--- config.mk ---
export PLATFORM = asap7
export DESIGN_NAME = microcode_bootstrap
export DESIGN_NICKNAME = d
export VERILOG_FILES = /design/src/rtl/microcode_bootstrap.sv
export SDC_FILE = /design/constraint.sdc
export NUM_CORES = 1
export LEC_CHECK = 0
export BUFFER_PORTS_ARGS = -buffer_cell BUFx2_ASAP7_75t_R
export CAP_MARGIN = 20
export CELL_PAD_IN_SITES_DETAIL_PLACEMENT = 1
export CELL_PAD_IN_SITES_GLOBAL_PLACEMENT = 1
export CORE_UTILIZATION = 46
export CORNER = TC
export CTS_BUF_LIST = BUFx16f_ASAP7_75t_R
export DETAILED_ROUTE_END_ITERATION = 6
export PLACE_DENSITY = 0.9
export SETUP_SLACK_MARGIN = 50.0
export SLEW_MARGIN = 20
export SYNTH_ARGS = -nofsm -noshare
export SYNTH_HDL_FRONTEND = slang
export SYNTH_SLANG_ARGS = --single-unit
--- constraint.sdc ---
# times in ps, capacitances in fF
create_clock -name CLK -period 332 [get_ports CLK]
set_input_delay 49.8 -clock CLK [delete_from_list [all_inputs] [get_ports CLK]]
set_output_delay 49.8 -clock CLK [all_outputs]
set_load 1 [all_outputs]
--- src/rtl/microcode_bootstrap.sv ---
// -----------------------------------------------------------------------------
// microcode_bootstrap
//
// After reset, copies the microcode image from an external byte-wide boot ROM
// into the control logic's microcode store through its bootstrap port. The
// rest of the CPU is held in reset until the image is loaded. Afterwards the
// store is switched to read mode (N_BOOTED low) and the loader stays idle
// until the next reset.
//
// Per byte: LOAD (1) + WAIT (ROM_WAIT) + WRITE (1) + HOLD (1) cycles. The very
// first LOAD after reset takes one extra cycle to present address 0 with the
// ROM output enabled, because address and enable are registered.
//
// Optional feature (compile-time macro BOOTSTRAP_CHECKSUM_EN):
//   After the last byte, ROM address COUNT is read as a check byte. The 8-bit
//   sum of all image bytes plus the check byte must be zero; otherwise the
//   loader stops in ERROR with BOOT_ERR high and the CPU held in reset.
//   COUNT must then be at most 4095. Without the macro BOOT_ERR is tied low.
//
// Parameters:
//   COUNT    : bytes to copy, 1..4096 (ROM addresses 0..COUNT-1)
//   ROM_WAIT : ROM access wait cycles, 1..15
//
// Ports:
//   CLK            in   system clock, rising edge
//   N_RST          in   asynchronous active-low reset
//   ROM_ADDR       out  [11:0] boot ROM address
//   ROM_N_OE       out  boot ROM output enable, active-low
//   ROM_DATA       in   [7:0] boot ROM data
//   BOOTSTRAP_ADDR out  [11:0] microcode store write address
//   BOOTSTRAP_DATA out  [7:0]  microcode store write data
//   BOOTSTRAP_N_WE out  microcode store write strobe, active-low
//   N_BOOTED       out  low once the image is loaded
//   SYS_N_RST      out  reset for the rest of the CPU, active-low
//   BOOT_ERR       out  checksum failure flag
// -----------------------------------------------------------------------------
module microcode_bootstrap #(
  parameter int COUNT    = 4096,
  parameter int ROM_WAIT = 2
) (
  input  logic        CLK,
  input  logic        N_RST,
  output logic [11:0] ROM_ADDR,
  output logic        ROM_N_OE,
  input  logic [7:0]  ROM_DATA,
  output logic [11:0] BOOTSTRAP_ADDR,
  output logic [7:0]  BOOTSTRAP_DATA,
  output logic        BOOTSTRAP_N_WE,
  output logic        N_BOOTED,
  output logic        SYS_N_RST,
  output logic        BOOT_ERR
);

`ifdef BOOTSTRAP_CHECKSUM_EN
  typedef enum logic [2:0] {
    S_LOAD, S_WAIT, S_WRITE, S_HOLD, S_CHECK, S_DONE, S_ERROR
  } state_e;
`else
  typedef enum logic [2:0] {
    S_LOAD, S_WAIT, S_WRITE, S_HOLD, S_DONE
  } state_e;
`endif

  localparam logic [11:0] LAST_IDX  = 12'(COUNT - 1);
  localparam logic [3:0]  WAIT_LOAD = 4'(ROM_WAIT);

  state_e      state_q;
  logic [11:0] idx_q;
  logic [11:0] idx_d;
  logic [3:0]  wait_q;
  logic [11:0] rom_addr_q;
  logic        rom_n_oe_q;
  logic [11:0] bs_addr_q;
  logic [7:0]  bs_data_q;
  logic        bs_n_we_q;
  logic        n_booted_q;
  logic        sys_n_rst_q;
`ifdef BOOTSTRAP_CHECKSUM_EN
  logic [7:0]  sum_q;
  logic        checking_q;   // set while reading the check byte
  logic        boot_err_q;
`endif

  // idx never wraps: HOLD of idx==LAST_IDX leaves the copy loop before the
  // increment is used, except for the check-byte read where COUNT <= 4095.
  assign idx_d = idx_q + 12'd1;

  // NOTE: state registers use non-blocking assignments so every register in
  // this block samples the pre-edge values of the others, as real flops do.
  always_ff @(posedge CLK or negedge N_RST) begin
    if (!N_RST) begin
      state_q     <= S_LOAD;
      idx_q       <= '0;
      wait_q      <= '0;
      rom_addr_q  <= '0;
      rom_n_oe_q  <= 1'b1;
      bs_addr_q   <= '0;
      bs_data_q   <= '0;
      bs_n_we_q   <= 1'b1;
      n_booted_q  <= 1'b1;
      sys_n_rst_q <= 1'b0;
`ifdef BOOTSTRAP_CHECKSUM_EN
      sum_q       <= '0;
      checking_q  <= 1'b0;
      boot_err_q  <= 1'b0;
`endif
    end else begin
      case (state_q)
        S_LOAD: begin
          // Every LOAD entered from HOLD already has the address presented and
          // the ROM enabled; only the LOAD straight after reset must set them.
          if (rom_n_oe_q) begin
            rom_addr_q <= idx_q;
            rom_n_oe_q <= 1'b0;
          end else begin
            wait_q  <= WAIT_LOAD;
            state_q <= S_WAIT;
          end
        end

        S_WAIT: begin
          wait_q <= wait_q - 4'd1;
          // Exit on the edge that takes the counter to zero: ROM_DATA is
          // sampled here and nowhere else.
          if (wait_q == 4'd1) begin
            rom_n_oe_q <= 1'b1;
`ifdef BOOTSTRAP_CHECKSUM_EN
            sum_q      <= sum_q + ROM_DATA;
            if (checking_q) begin
              state_q <= S_CHECK;
            end else begin
              bs_data_q <= ROM_DATA;
              bs_addr_q <= idx_q;
              bs_n_we_q <= 1'b0;
              state_q   <= S_WRITE;
            end
`else
            bs_data_q  <= ROM_DATA;
            bs_addr_q  <= idx_q;
            bs_n_we_q  <= 1'b0;
            state_q    <= S_WRITE;
`endif
          end
        end

        S_WRITE: begin
          // The store latches on this rising strobe edge; address and data
          // stay put through HOLD.
          bs_n_we_q <= 1'b1;
          state_q   <= S_HOLD;
        end

        S_HOLD: begin
          if (idx_q == LAST_IDX) begin
`ifdef BOOTSTRAP_CHECKSUM_EN
            // Reuse the LOAD/WAIT read path for the check byte at COUNT.
            checking_q <= 1'b1;
            idx_q      <= idx_d;
            rom_addr_q <= idx_d;
            rom_n_oe_q <= 1'b0;
            state_q    <= S_LOAD;
`else
            n_booted_q <= 1'b0;
            state_q    <= S_DONE;
`endif
          end else begin
            idx_q      <= idx_d;
            rom_addr_q <= idx_d;
            rom_n_oe_q <= 1'b0;
            state_q    <= S_LOAD;
          end
        end

`ifdef BOOTSTRAP_CHECKSUM_EN
        S_CHECK: begin
          // sum_q already includes the check byte.
          if (sum_q == 8'd0) begin
            n_booted_q <= 1'b0;
            state_q    <= S_DONE;
          end else begin
            boot_err_q <= 1'b1;
            state_q    <= S_ERROR;
          end
        end

        S_ERROR: begin
          state_q <= S_ERROR;
        end
`endif

        S_DONE: begin
          // Release the CPU one cycle after the store switches to read mode.
          if (!n_booted_q) sys_n_rst_q <= 1'b1;
        end

        default: begin
          state_q <= S_LOAD;
        end
      endcase
    end
  end

  assign ROM_ADDR       = rom_addr_q;
  assign ROM_N_OE       = rom_n_oe_q;
  assign BOOTSTRAP_ADDR = bs_addr_q;
  assign BOOTSTRAP_DATA = bs_data_q;
  assign BOOTSTRAP_N_WE = bs_n_we_q;
  assign N_BOOTED       = n_booted_q;
  assign SYS_N_RST      = sys_n_rst_q;
`ifdef BOOTSTRAP_CHECKSUM_EN
  assign BOOT_ERR       = boot_err_q;
`else
  assign BOOT_ERR       = 1'b0;
`endif

endmodule

Word level (Yosys, flattened, before mapping)
Index checks and enable logic that the tools add are counted.
{"block": "op_classes", "n_addsub": 2, "n_eq_ne": 10, "n_mux": 14, "n_bitwise": 3, "reduce_logical": 14}
{"op": "two-way mux 12 bit", "count": 2}
{"op": "case mux 12 bit (2 select lines)", "count": 1}
{"op": "case mux 3 bit (5 select lines)", "count": 1}
{"op": "adder 12 x 1 -> 12 bit (second input constant)", "count": 1}
{"op": "equality test 12 bit (second input constant)", "count": 1}
{"op": "AND reduction 2 bit", "count": 6}
{"op": "two-way mux 3 bit", "count": 3}
{"op": "AND reduction 3 bit", "count": 3}
{"op": "inequality test 2 bit (second input constant)", "count": 4}
{"op": "case mux 4 bit (2 select lines)", "count": 1}
{"op": "equality test 3 x 2 -> 1 bit (second input constant)", "count": 2}
{"op": "nonzero test 2 bit", "count": 3}
{"op": "equality test 4 x 1 -> 1 bit (second input constant)", "count": 1}
{"op": "two-way mux 4 bit", "count": 1}
{"op": "subtractor 4 x 1 -> 4 bit (second input constant)", "count": 1}
{"op": "equality test 3 x 1 -> 1 bit (second input constant)", "count": 1}
{"op": "equality test 3 bit (second input constant)", "count": 1}
{"op": "logical NOT 3 bit", "count": 1}
{"op": "two-way mux 1 bit", "count": 3}
{"op": "inverter 1 bit", "count": 3}
{"op": "case mux 1 bit (3 select lines)", "count": 1}
{"op": "nonzero test 3 bit", "count": 1}
{"op": "case mux 1 bit (2 select lines)", "count": 1}
{"block": "totals", "register_bits": 55, "output_inout_bits": 37, "word_cells": 53}

Longest topological paths before layout
Gate-level depths: netlist (run 1).
{"block": "logic_depth", "ltp_word": 3, "depth_mapped": 7}

Worst setup path before layout (run 1)
Ideal clock, no wire load.
{"block": "synth_timing", "path_type": "reg-to-reg", "start": "reg state_q[2]", "end": "reg idx_q[10]", "setup_time_ps": 8.4, "arrival_ps": 251.7, "required_ps": 323.6, "setup_slack_ps": 71.9, "path_stages_with_launch": 6, "path_buffers": 1, "period_less_slack_ps": 260.1, "cell_sequence": "DFFASRHQNx1 INVx1 OR3x1 BUFx3 OR3x1 OA21x2"}
{"block": "synth_via", "elab_chain_len": 2}
{"element": "start: declaration", "line": "67", "source": "state_e state_q;"}
{"element": "start signal: assignment", "line": "92", "source": "state_q <= S_LOAD;"}
{"element": "start signal: assignment", "line": "117", "source": "state_q <= S_WAIT;"}
{"element": "start signal: assignment", "line": "141", "source": "state_q <= S_WRITE;"}
{"element": "equality test 3 x 2 -> 1 bit", "line": "108", "source": "case (state_q)"}
{"element": "AND reduction 2 bit (no source line)"}
{"element": "end signal: assignment", "line": "167", "source": "idx_q <= idx_d;"}
{"element": "end: declaration", "line": "68", "source": "logic [11:0] idx_q;"}
No other way between the ends.
A chain may end at the register's enable or synchronous reset.

Worst setup path in the final report (run 1)
{"block": "layout_timing", "start": "reg idx_q[1]", "end": "reg rom_addr_q[8] (netlist: ROM_ADDR[8])"}
{"block": "layout_via", "elab_chain_len": 3, "word_cells_on_any_way": 6, "classes_between": "add/sub: 1; eq/ne: 2; mux: 2; reduce/logical: 1"}
{"element": "adder 12 x 1 -> 12 bit or equality test 12 bit (tied branches)", "line": "86, 154"}
{"element": "two-way mux 12 bit or inequality test 2 bit (tied branches)"}
{"element": "case mux 12 bit (2 select lines) or AND reduction 3 bit (tied branches)"}
{"element": "end signal: assignment", "line": "113", "source": "rom_addr_q <= idx_q;"}
{"element": "end signal: assignment", "line": "168", "source": "rom_addr_q <= idx_d;"}
{"element": "end: declaration", "line": "71", "source": "logic [11:0] rom_addr_q;"}
Parallel ways exist; a longest one is shown, timed or not. The select of a mux whose other input is x is not followed.

==> impl_metrics.tcl, run 1 <==
set metrics [dict create \
    hpwl_um 629 \
    core_um2 86.3 \
    p_clk_frac 0.557 \
    io_pins 47 \
    root_buffer "BUFx16f" \
    ys_seq_area_frac 0.508 \
    reg2reg_setup_slack_ps 54 \
    htree_levels 2 \
    swShare 0.258 \
    tritoncts "built" \
    skew_ps 3.24 \
    hold_buffers 0 \
    antenna_cells 0 \
    crit_arrival_ps 302 \
    dieArea_um2 131 \
    cp-start-kind "register" \
    m4WireLength_um 84 \
    synth.avg_cell_area_um2 0.152 \
    slew_headroom 0.516 \
    cts_buffers 5 \
    start_util 0.476 \
    port_buffers 45 \
    vias 2941 \
    die_x_um 11.4 \
    fin_total_pwr_uw 321 \
    p_leak_nw 46.3 \
    final_layout_size_suffix_gt1_frac 0.400 \
    chipHeight_um 11.4 \
    drc_errors 0 \
    power_density_nw_per_um2 6250 \
    finalSetupViolations 0 \
    pwr-share-comb 0.047 \
    grt_max_degree 35 \
    postRouteAntennaNets 0 \
    finalCritPeriodShare 0.838 \
    vias_per_cell 6.42 \
    cp-end-kind "register" \
    seqPwrFrac 0.396 \
    crit_chain "OR4x1 > NOR3x2 > BUFx3 > OA211x2 > AO31x2" \
    switchingPower_uw 83.0 \
    routedWlPerCell_um 1.94 \
    ir_drop_mv 2.78 \
    final_cells 458 \
    fin_ws_ps 53.7 \
    max_freq_mhz 3590 \
    layout_min_cycle_time_ps 278 \
    p_int_uw 238 \
    clock_latency_ps 42 \
    pre_cts_ws_ps 39.3 \
    synth_cell_types 27 \
    drv_slew 0 \
    yosys_warnings 1 \
    cap_violations 0 \
    top_layer_used "M5" \
    report.final.hold_viol_count 0 \
    cts_buffer_depth 2 \
    grt.total_usage 0.0821 \
    tightest_slew_ps 155 \
    drt-m2-wl_um 334 \
    netlist_instances 271 \
    overflow 0 \
    slowest_delay_ps 79 \
    rsz0062_at_grt "false" \
    fin_nets 399 \
    first_pass_iters 4 \
    dp_cells 436 \
    crit_required_ps 355 \
    synth_seq_cells 55 \
    grt_pass1_vias 2744 \
    status "finished clean" \
    areaGrowthSynthToFinish_pct 25.2 \
    gp_congestion 0.527 \
    drt_iter0_markers 76 \
    grt_pass1_wl_mm 1.40 \
    worst-setup-path-type "reg -> reg" \
    postLayoutCoreUtil 0.596 \
    wl_um 888 \
    synthesis.area_um2 41.1 \
    fin_hold_ws_ps 29.5 \
    clkSlewWorstSetupHoldPaths_ps 12 \
    final_area_um2 51.4 \
    num_rows 34 \
    min_path_type "in -> async" \
    m3_length_um 436 \
    setup-tns-final_ps 0 \
    clkSinkCount 55 \
    crit_fanout 10 \
    placed_area_um2 48.3 \
    crit_slowest_cell "DFFASRHQNx1" \
]
[state kept, by name, indices dropped and copies added (netlist names), 3 cells and up]
| name | count |
|---|---|
| BOOTSTRAP_ADDR | 12 |
| ROM_ADDR | 12 |
| idx_q | 12 |
| BOOTSTRAP_DATA | 8 |
| wait_q | 4 |
| state_q | 3 |
[cells by family after synthesis]
kind of cell / Yosys count / synth area share
and+or+nand+nor: 72 / 0.165
AOI/OAI and AO/OA: 78 / 0.228
buffers and inverters: 62 / 0.0891
other: 2 / 0.00213
xor gates and xnor gates: 2 / 0.00781
DFF: 55 / 0.508
[critical path, delay by kind of cell (launching register included)]
family | cells | cell delay [ps]
buf+inv | 1 | 32
compound gates | 2 | 56
flops | 1 | 79
simple gates | 2 | 91
[power by group through the flow]
stage                     clock network (mW)  logic, mW  registers [mW]
after floorplan                            0    0.00697           0.130
after global placement                     0     0.0147           0.130
after detailed placement                   0     0.0149           0.130
after CTS                              0.180     0.0149           0.127
after global routing                   0.185     0.0164           0.127
final                                  0.179     0.0151           0.127
[cells in the mapped netlist]
cell type | number | share of area
INVx1 | 46 | 0.049
BUFx6f | 6 | 0.021
XOR2x2 | 1 | 0.0039
AND5x1 | 1 | 0.0028
OA222x2 | 1 | 0.0043
BUFx3 | 3 | 0.0064
AO31x2 | 10 | 0.057
AND2x2 | 11 | 0.023
TIELOx1 | 1 | 0.0011
OR3x1 | 11 | 0.023
NAND2x1 | 25 | 0.053
NOR2x1 | 3 | 0.0064
BUFx2 | 7 | 0.012
OR2x4 | 2 | 0.0057
AO21x1 | 18 | 0.038
AO21x2 | 1 | 0.0025
OA211x2 | 12 | 0.034
OR4x1 | 6 | 0.015
DFFASRHQNx1 | 55 | 0.51
OR2x2 | 4 | 0.0085
OR5x1 | 4 | 0.011
NOR3x2 | 1 | 0.0071
OA21x2 | 29 | 0.072
OAI21x1 | 7 | 0.020
XNOR2x2 | 1 | 0.0039
TIEHIx1 | 1 | 0.0011
AND3x1 | 4 | 0.0085
[path summary, 6_finish.rpt]
path / start / end / cells past startpoint
max in group asynchronous: N_RST / idx_q[1] / 2
worst min-delay path: N_RST / ROM_ADDR[5] / 1
min in group CLK: ROM_DATA[0] / BOOTSTRAP_DATA[0] / 3
worst max-delay path: idx_q[1] / ROM_ADDR[8] / 5
worst min register to register: SYS_N_RST / SYS_N_RST / 2
worst max register to register: idx_q[1] / ROM_ADDR[8] / 5
[cell usage in the layout (no fill, tap or decap), drive strengths merged, types with 6 or more instances in the layout]
cell type  instances
NAND2             25
AO21              19
BUF               78
OA211             12
OR2                6
TIEHI             55
INV               49
OR3               11
AND2              11
OA21              29
OR4                6
AO31              10
DFFASRHQN         55
OAI21              7
[final cells by class]
| cell class | instances | area [um^2] |
|---|---|---|
| Clock inverter | 3 | 0.190 |
| Inverter | 46 | 2.03 |
| Tie cell | 56 | 2.45 |
| Clock buffer | 5 | 1.60 |
| Sequential cell | 55 | 20.8 |
| Timing Repair Buffer | 73 | 5.80 |
| Fill cell | 630 | 34.8 |
| Multi-Input combinational cell | 152 | 16.5 |
| Tap cell | 68 | 1.98 |
[routing by layer]
| layer | track usage | vias to the layer above |
|---|---|---|
| M1 | - | 1073 |
| M6 | 0 | 0 |
| M5 | 0.0261 | 0 |
| M4 | 0.0189 | 36 |
| M2 | 0.195 | 1650 |
| M7 | 0 | - |
| M3 | 0.163 | 182 |
[repair_timing]
item / 4_1_cts / 5_1_grt
gates resized for setup: 3 / 1
endpoints found under the setup margin: 20 / 13
cloned: 0 / 0
setup buffers: 8 / 6
pin swaps: 0 / 1
Power figures use the tool's default switching activity.
==> run 2: changes to the inputs <==
Clock period 332 ps to 280 ps, I/O delays scaled along.
==> run 2 against run 1 <==
Die area unchanged. Utilization grew 5.8 points. Power grew 20%. Largest cell class unchanged. Highest routed layer unchanged.
==> impl_metrics.tcl, run 2 (same netlist as run 1, synthesis figures left out) <==
set metrics [dict create \
    areaGrowthSynthToFinish_pct 37.3 \
    swShare 0.267 \
    hpwl_um 620 \
    grt.busiest_layer "M2" \
    htree_levels 2 \
    cpMostUsedCell "BUFx6f" \
    clock_latency_ps 43 \
    r2r_cells 6 \
    first_pass_iters 3 \
    tightest_slew_ps 131 \
    r2r-start "idx_q[3]" \
    max_freq_mhz 3630 \
    clkSlewWorstSetupHoldPaths_ps 16 \
    die_x_um 11.4 \
    grtUsagem3 0.192 \
    slowest_delay_ps 78 \
    grt.total_usage 0.0932 \
    slew_headroom 0.592 \
    cp_num_cells 6 \
    crit_arrival_ps 310 \
    chipHeight_um 11.4 \
    p_leak_nw 59.0 \
    grt_max_degree 35 \
    rsz0062_at_grt "true" \
    overflow 0 \
    pre_cts_ws_ps -13.2 \
    cts_buffers 5 \
    power_density_nw_per_um2 6840 \
    reg2reg_to "ROM_ADDR[5]" \
    finalSetupViolations 0 \
    grt_pass1_vias 2923 \
    placed_area_um2 49.0 \
    cp-end-kind "register" \
    cp-start-kind "register" \
    reg2reg_setup_slack_ps 4 \
    crit_chain "OR5x1 > NOR3x2 > BUFx6f > OAI21x1 > BUFx6f > AO21x1" \
    start_util 0.476 \
    core_um2 86.3 \
    cts_buffer_depth 2 \
    io_pins 47 \
    drv_slew 0 \
    seqPwrFrac 0.392 \
    ir_drop_mv 3.91 \
    fin_ws_ps 4.44 \
    vias_per_cell 6.72 \
    drc_errors 0 \
    fin_hold_ws_ps 18.0 \
    layout_common_cells "55 x DFFASRHQNx1, 55 x TIEHIx1, 45 x INVx1, 45 x BUFx2, 39 x BUFx3" \
    routedWlPerCell_um 2.43 \
    dieArea_um2 131 \
    dp_cells 441 \
    tritoncts "built" \
    crit_slowest_cell "DFFASRHQNx1" \
    postRouteAntennaNets 0 \
    switchingPower_uw 103 \
    root_buffer "BUFx16f" \
    crit_required_ps 314 \
    min_path_type "in -> async" \
    p_clk_frac 0.559 \
    grtUsagem4 0.0186 \
    fin_nets 428 \
    pwr-share-comb 0.049 \
    p_int_uw 282 \
    finalCritPeriodShare 0.984 \
    wl_mm 1.18 \
    fin_total_pwr_uw 385 \
    num_rows 34 \
    clkSinkCount 55 \
    grt_pass1_wl_mm 1.56 \
    port_buffers 45 \
    report.final.hold_viol_count 0 \
    gr-usage-m2 0.213 \
    final_layout_size_suffix_gt1_frac 0.463 \
    drt_iter0_markers 43 \
    path_buf_inv 2 \
    skew_ps 3.84 \
    cap_violations 0 \
    antenna_cells 0 \
    final_area_um2 56.4 \
    status "finished clean" \
    crit_family "simple AND/OR/NAND/NOR gates" \
    gp_congestion 0.515 \
    vias 3272 \
    crit_fanout 8 \
    worst-setup-path-type "reg -> reg" \
    final_cells 487 \
    layout_min_cycle_time_ps 276 \
]
[run 2: how the worst max path moves through the flow]
stage | startpoint | end | slack [ps]
after floorplan | idx_q[6] | ROM_ADDR[10] | 22
after global placement | state_q[2] | ROM_ADDR[11] | -6
after detailed placement | state_q[2] | ROM_ADDR[11] | -13
after CTS | idx_q[3] | idx_q[10] | 16
after global routing | idx_q[3] | ROM_ADDR[2] | 1
final | idx_q[3] | ROM_ADDR[5] | 4
[run 2: power groups by stage]
stage                     registers, mW  logic, mW  clock network (mW)
final                             0.151     0.0190               0.216
after global routing              0.151     0.0204               0.221
after CTS                         0.151     0.0177               0.214
after detailed placement          0.154     0.0176                   0
after global placement            0.154     0.0174                   0
after floorplan                   0.154    0.00826                   0
[run 2: metal layers]
layer,vias to the layer above,wire length (um)
M1,1131,-
M2,1836,404
M3,261,608
M4,44,126
M5,0,42
M6,0,0
M7,-,0
[run 2: final cells by class]
class                           count  area (um^2)
Fill cell                         619         29.9
Sequential cell                    55         20.8
Multi-Input combinational cell    152         17.6
Timing Repair Buffer              102         9.67
Tie cell                           56         2.45
Inverter                           46         2.04
Tap cell                           68         1.98
Clock buffer                        5         1.60
Clock inverter                      3        0.190
[run 2: repair_timing]
action / CTS / global route
hold buffers: 0 / 0
setup endpoints to repair: 48 / 48
pin swaps: 19 / 21
setup buffers: 20 / 12
resized for setup: 13 / 31
hold endpoints to repair: 0 / 0
gates cloned: 1 / 5
[run 2: per-stage QoR]
stage          utilization  TNS [ps]
2_1_floorplan            -         0
3_3_place_gp         0.568     -5.69
3_5_place_dp         0.568     -93.1
4_1_cts              0.617         0
5_1_grt              0.654         0
6_report             0.654         0
==> run 3: changes to the inputs <==
Settings changed: CELL_PAD_IN_SITES_DETAIL_PLACEMENT 1 to unset, CELL_PAD_IN_SITES_GLOBAL_PLACEMENT 1 to unset, CORE_UTILIZATION 46 to 57, RECOVER_POWER set to 25.
==> run 3 against run 2 <==
Die area shrank 16%. Maximum frequency up 2.1%. Via count grew 1.3%. Power is 0.45% lower. Sequential power about the same. Critical endpoint is now idx_q[10].
==> impl_metrics.tcl, run 3 (same netlist as run 1, synthesis figures left out) <==
set metrics [dict create \
    tightest_slew_ps 143 \
    layout_min_cycle_time_ps 270 \
    dieArea_um2 110 \
    postRouteAntennaNets 0 \
    areaGrowthSynthToFinish_pct 33.0 \
    min_path_type "in -> async" \
    gp_congestion 0.545 \
    finalSetupViolations 0 \
    crit_slowest_cell "DFFASRHQNx1" \
    clkSlewWorstSetupHoldPaths_ps 14 \
    cts_buffers 5 \
    report.final.hold_viol_count 0 \
    chipHeight_um 10.5 \
    antenna_cells 0 \
    grt_max_degree 32 \
    num_rows 31 \
    max_freq_mhz 3710 \
    reg2reg_setup_slack_ps 10 \
    crit_fanout 5 \
    status "finished clean" \
    cts_buffer_depth 2 \
    clock_latency_ps 42 \
    placed_area_um2 49.2 \
    root_buffer "BUFx16f" \
    fin_nets 424 \
    drv_slew 0 \
    htree_levels 2 \
    crit_required_ps 315 \
    first_pass_iters 4 \
    slowest_delay_ps 77 \
    p_leak_nw 54.5 \
    slew_headroom 0.554 \
    worst-setup-path-type "reg -> reg" \
    grt_pass1_wl_mm 1.47 \
    crit_chain "OR5x1 > BUFx3 > OR2x2 > OR3x1 > OA21x2" \
    tritoncts "built" \
    cp-start-kind "register" \
    start_util 0.583 \
    drt_iter0_markers 85 \
    n_fill_cell 293 \
    routedWlPerCell_um 2.18 \
    finalCritPeriodShare 0.964 \
    wl_mm 1.04 \
    core_um2 70.5 \
    vias_per_cell 6.95 \
    rsz0062_at_grt "true" \
    die_x_um 10.5 \
    layout_common_cells "55 x DFFASRHQNx1, 55 x TIEHIx1, 47 x BUFx2" \
    grt_pass1_vias 2949 \
    overflow 0 \
    crit_arrival_ps 304 \
    vias 3314 \
    hold_buffers 0 \
    power_density_nw_per_um2 7020 \
    ir_drop_mv 3.17 \
    postLayoutCoreUtil 0.775 \
    final_area_um2 54.6 \
    skew_ps 3.48 \
    drc_errors 0 \
    io_pins 47 \
    cap_violations 0 \
    cp-end-kind "register" \
    port_buffers 45 \
    grt.total_usage 0.106 \
    hpwl_um 587 \
    final_layout_size_suffix_gt1_frac 0.446 \
    clkSinkCount 55 \
]
## run 3: cell count changes in the layout (fill, tap and decap cells not counted), sizes merged
cell  before  now
BUF      107  103
## run 3: worst max-delay path: cells and delay by family (launching register included)
| kind | cells | cell delay [ps] |
|---|---|---|
| AND/OR/NAND/NOR | 3 | 126 |
| flip-flops | 1 | 77 |
| buffers and inverters | 1 | 31 |
| AO/OA/AOI/OAI | 1 | 26 |
## run 3: area by class of cell
class,instances,area (um^2),area share
clock inverters,3,0.190,0.00347
clock buffers,5,1.60,0.0294
tie cells,56,2.45,0.0448
repair buffers,98,8.47,0.155
inverters,46,2.06,0.0376
well taps,62,1.81,0.0331
flip-flops and latches,55,20.8,0.382
multi-input cells,152,17.2,0.315
## run 3: path summary, 6_finish.rpt
check / from / end / cells past startpoint
setup / recovery: idx_q[3] / idx_q[10] / 5
hold / removal: N_RST / BOOTSTRAP_DATA[1] / 1
setup reg to reg: idx_q[3] / idx_q[10] / 5
hold reg to reg: SYS_N_RST / SYS_N_RST / 2
max in group asynchronous: N_RST / ROM_ADDR[6] / 2
min in group CLK: ROM_DATA[4] / BOOTSTRAP_DATA[4] / 3
## run 3: layer usage
| layer | wire length (um) | vias up | global-route usage | part of all wire |
|---|---|---|---|---|
| M6 | 0 | 0 | 0 | 0 |
| M4 | 147 | 65 | 0.0305 | 0.14 |
| M7 | 0 | - | 0 | 0 |
| M1 | - | 1123 | - | - |
| M3 | 523 | 366 | 0.224 | 0.50 |
| M5 | 57 | 0 | 0.0379 | 0.055 |
| M2 | 310 | 1760 | 0.224 | 0.30 |
## run 3: through the flow
step	setup slack [ps]	cells	hold slack (ps)	power, mW	TNS, ps
2_1_floorplan	22.0	325	15.3	0.162	0
3_3_place_gp	5.16	438	68.5	0.171	0
3_5_place_dp	-2.95	438	68.4	0.172	-13.3
4_1_cts	17.0	467	26.7	0.381	0
5_1_grt	8.83	477	24.1	0.392	0
6_report	10.2	477	23.3	0.384	0
## run 3: what timing repair did
action / 4_1_cts / 5_1_grt
gates cloned: 2 / 1
gates resized for setup: 9 / 10
pin swaps: 16 / 12
setup buffers: 19 / 9
endpoints found under the setup margin: 45 / 48
## run 3: report_power, final
part	switching, mW	internal, mW
Combinational	0.0138	0.00459
Clock	0.0873	0.127
Sequential	0.000558	0.150
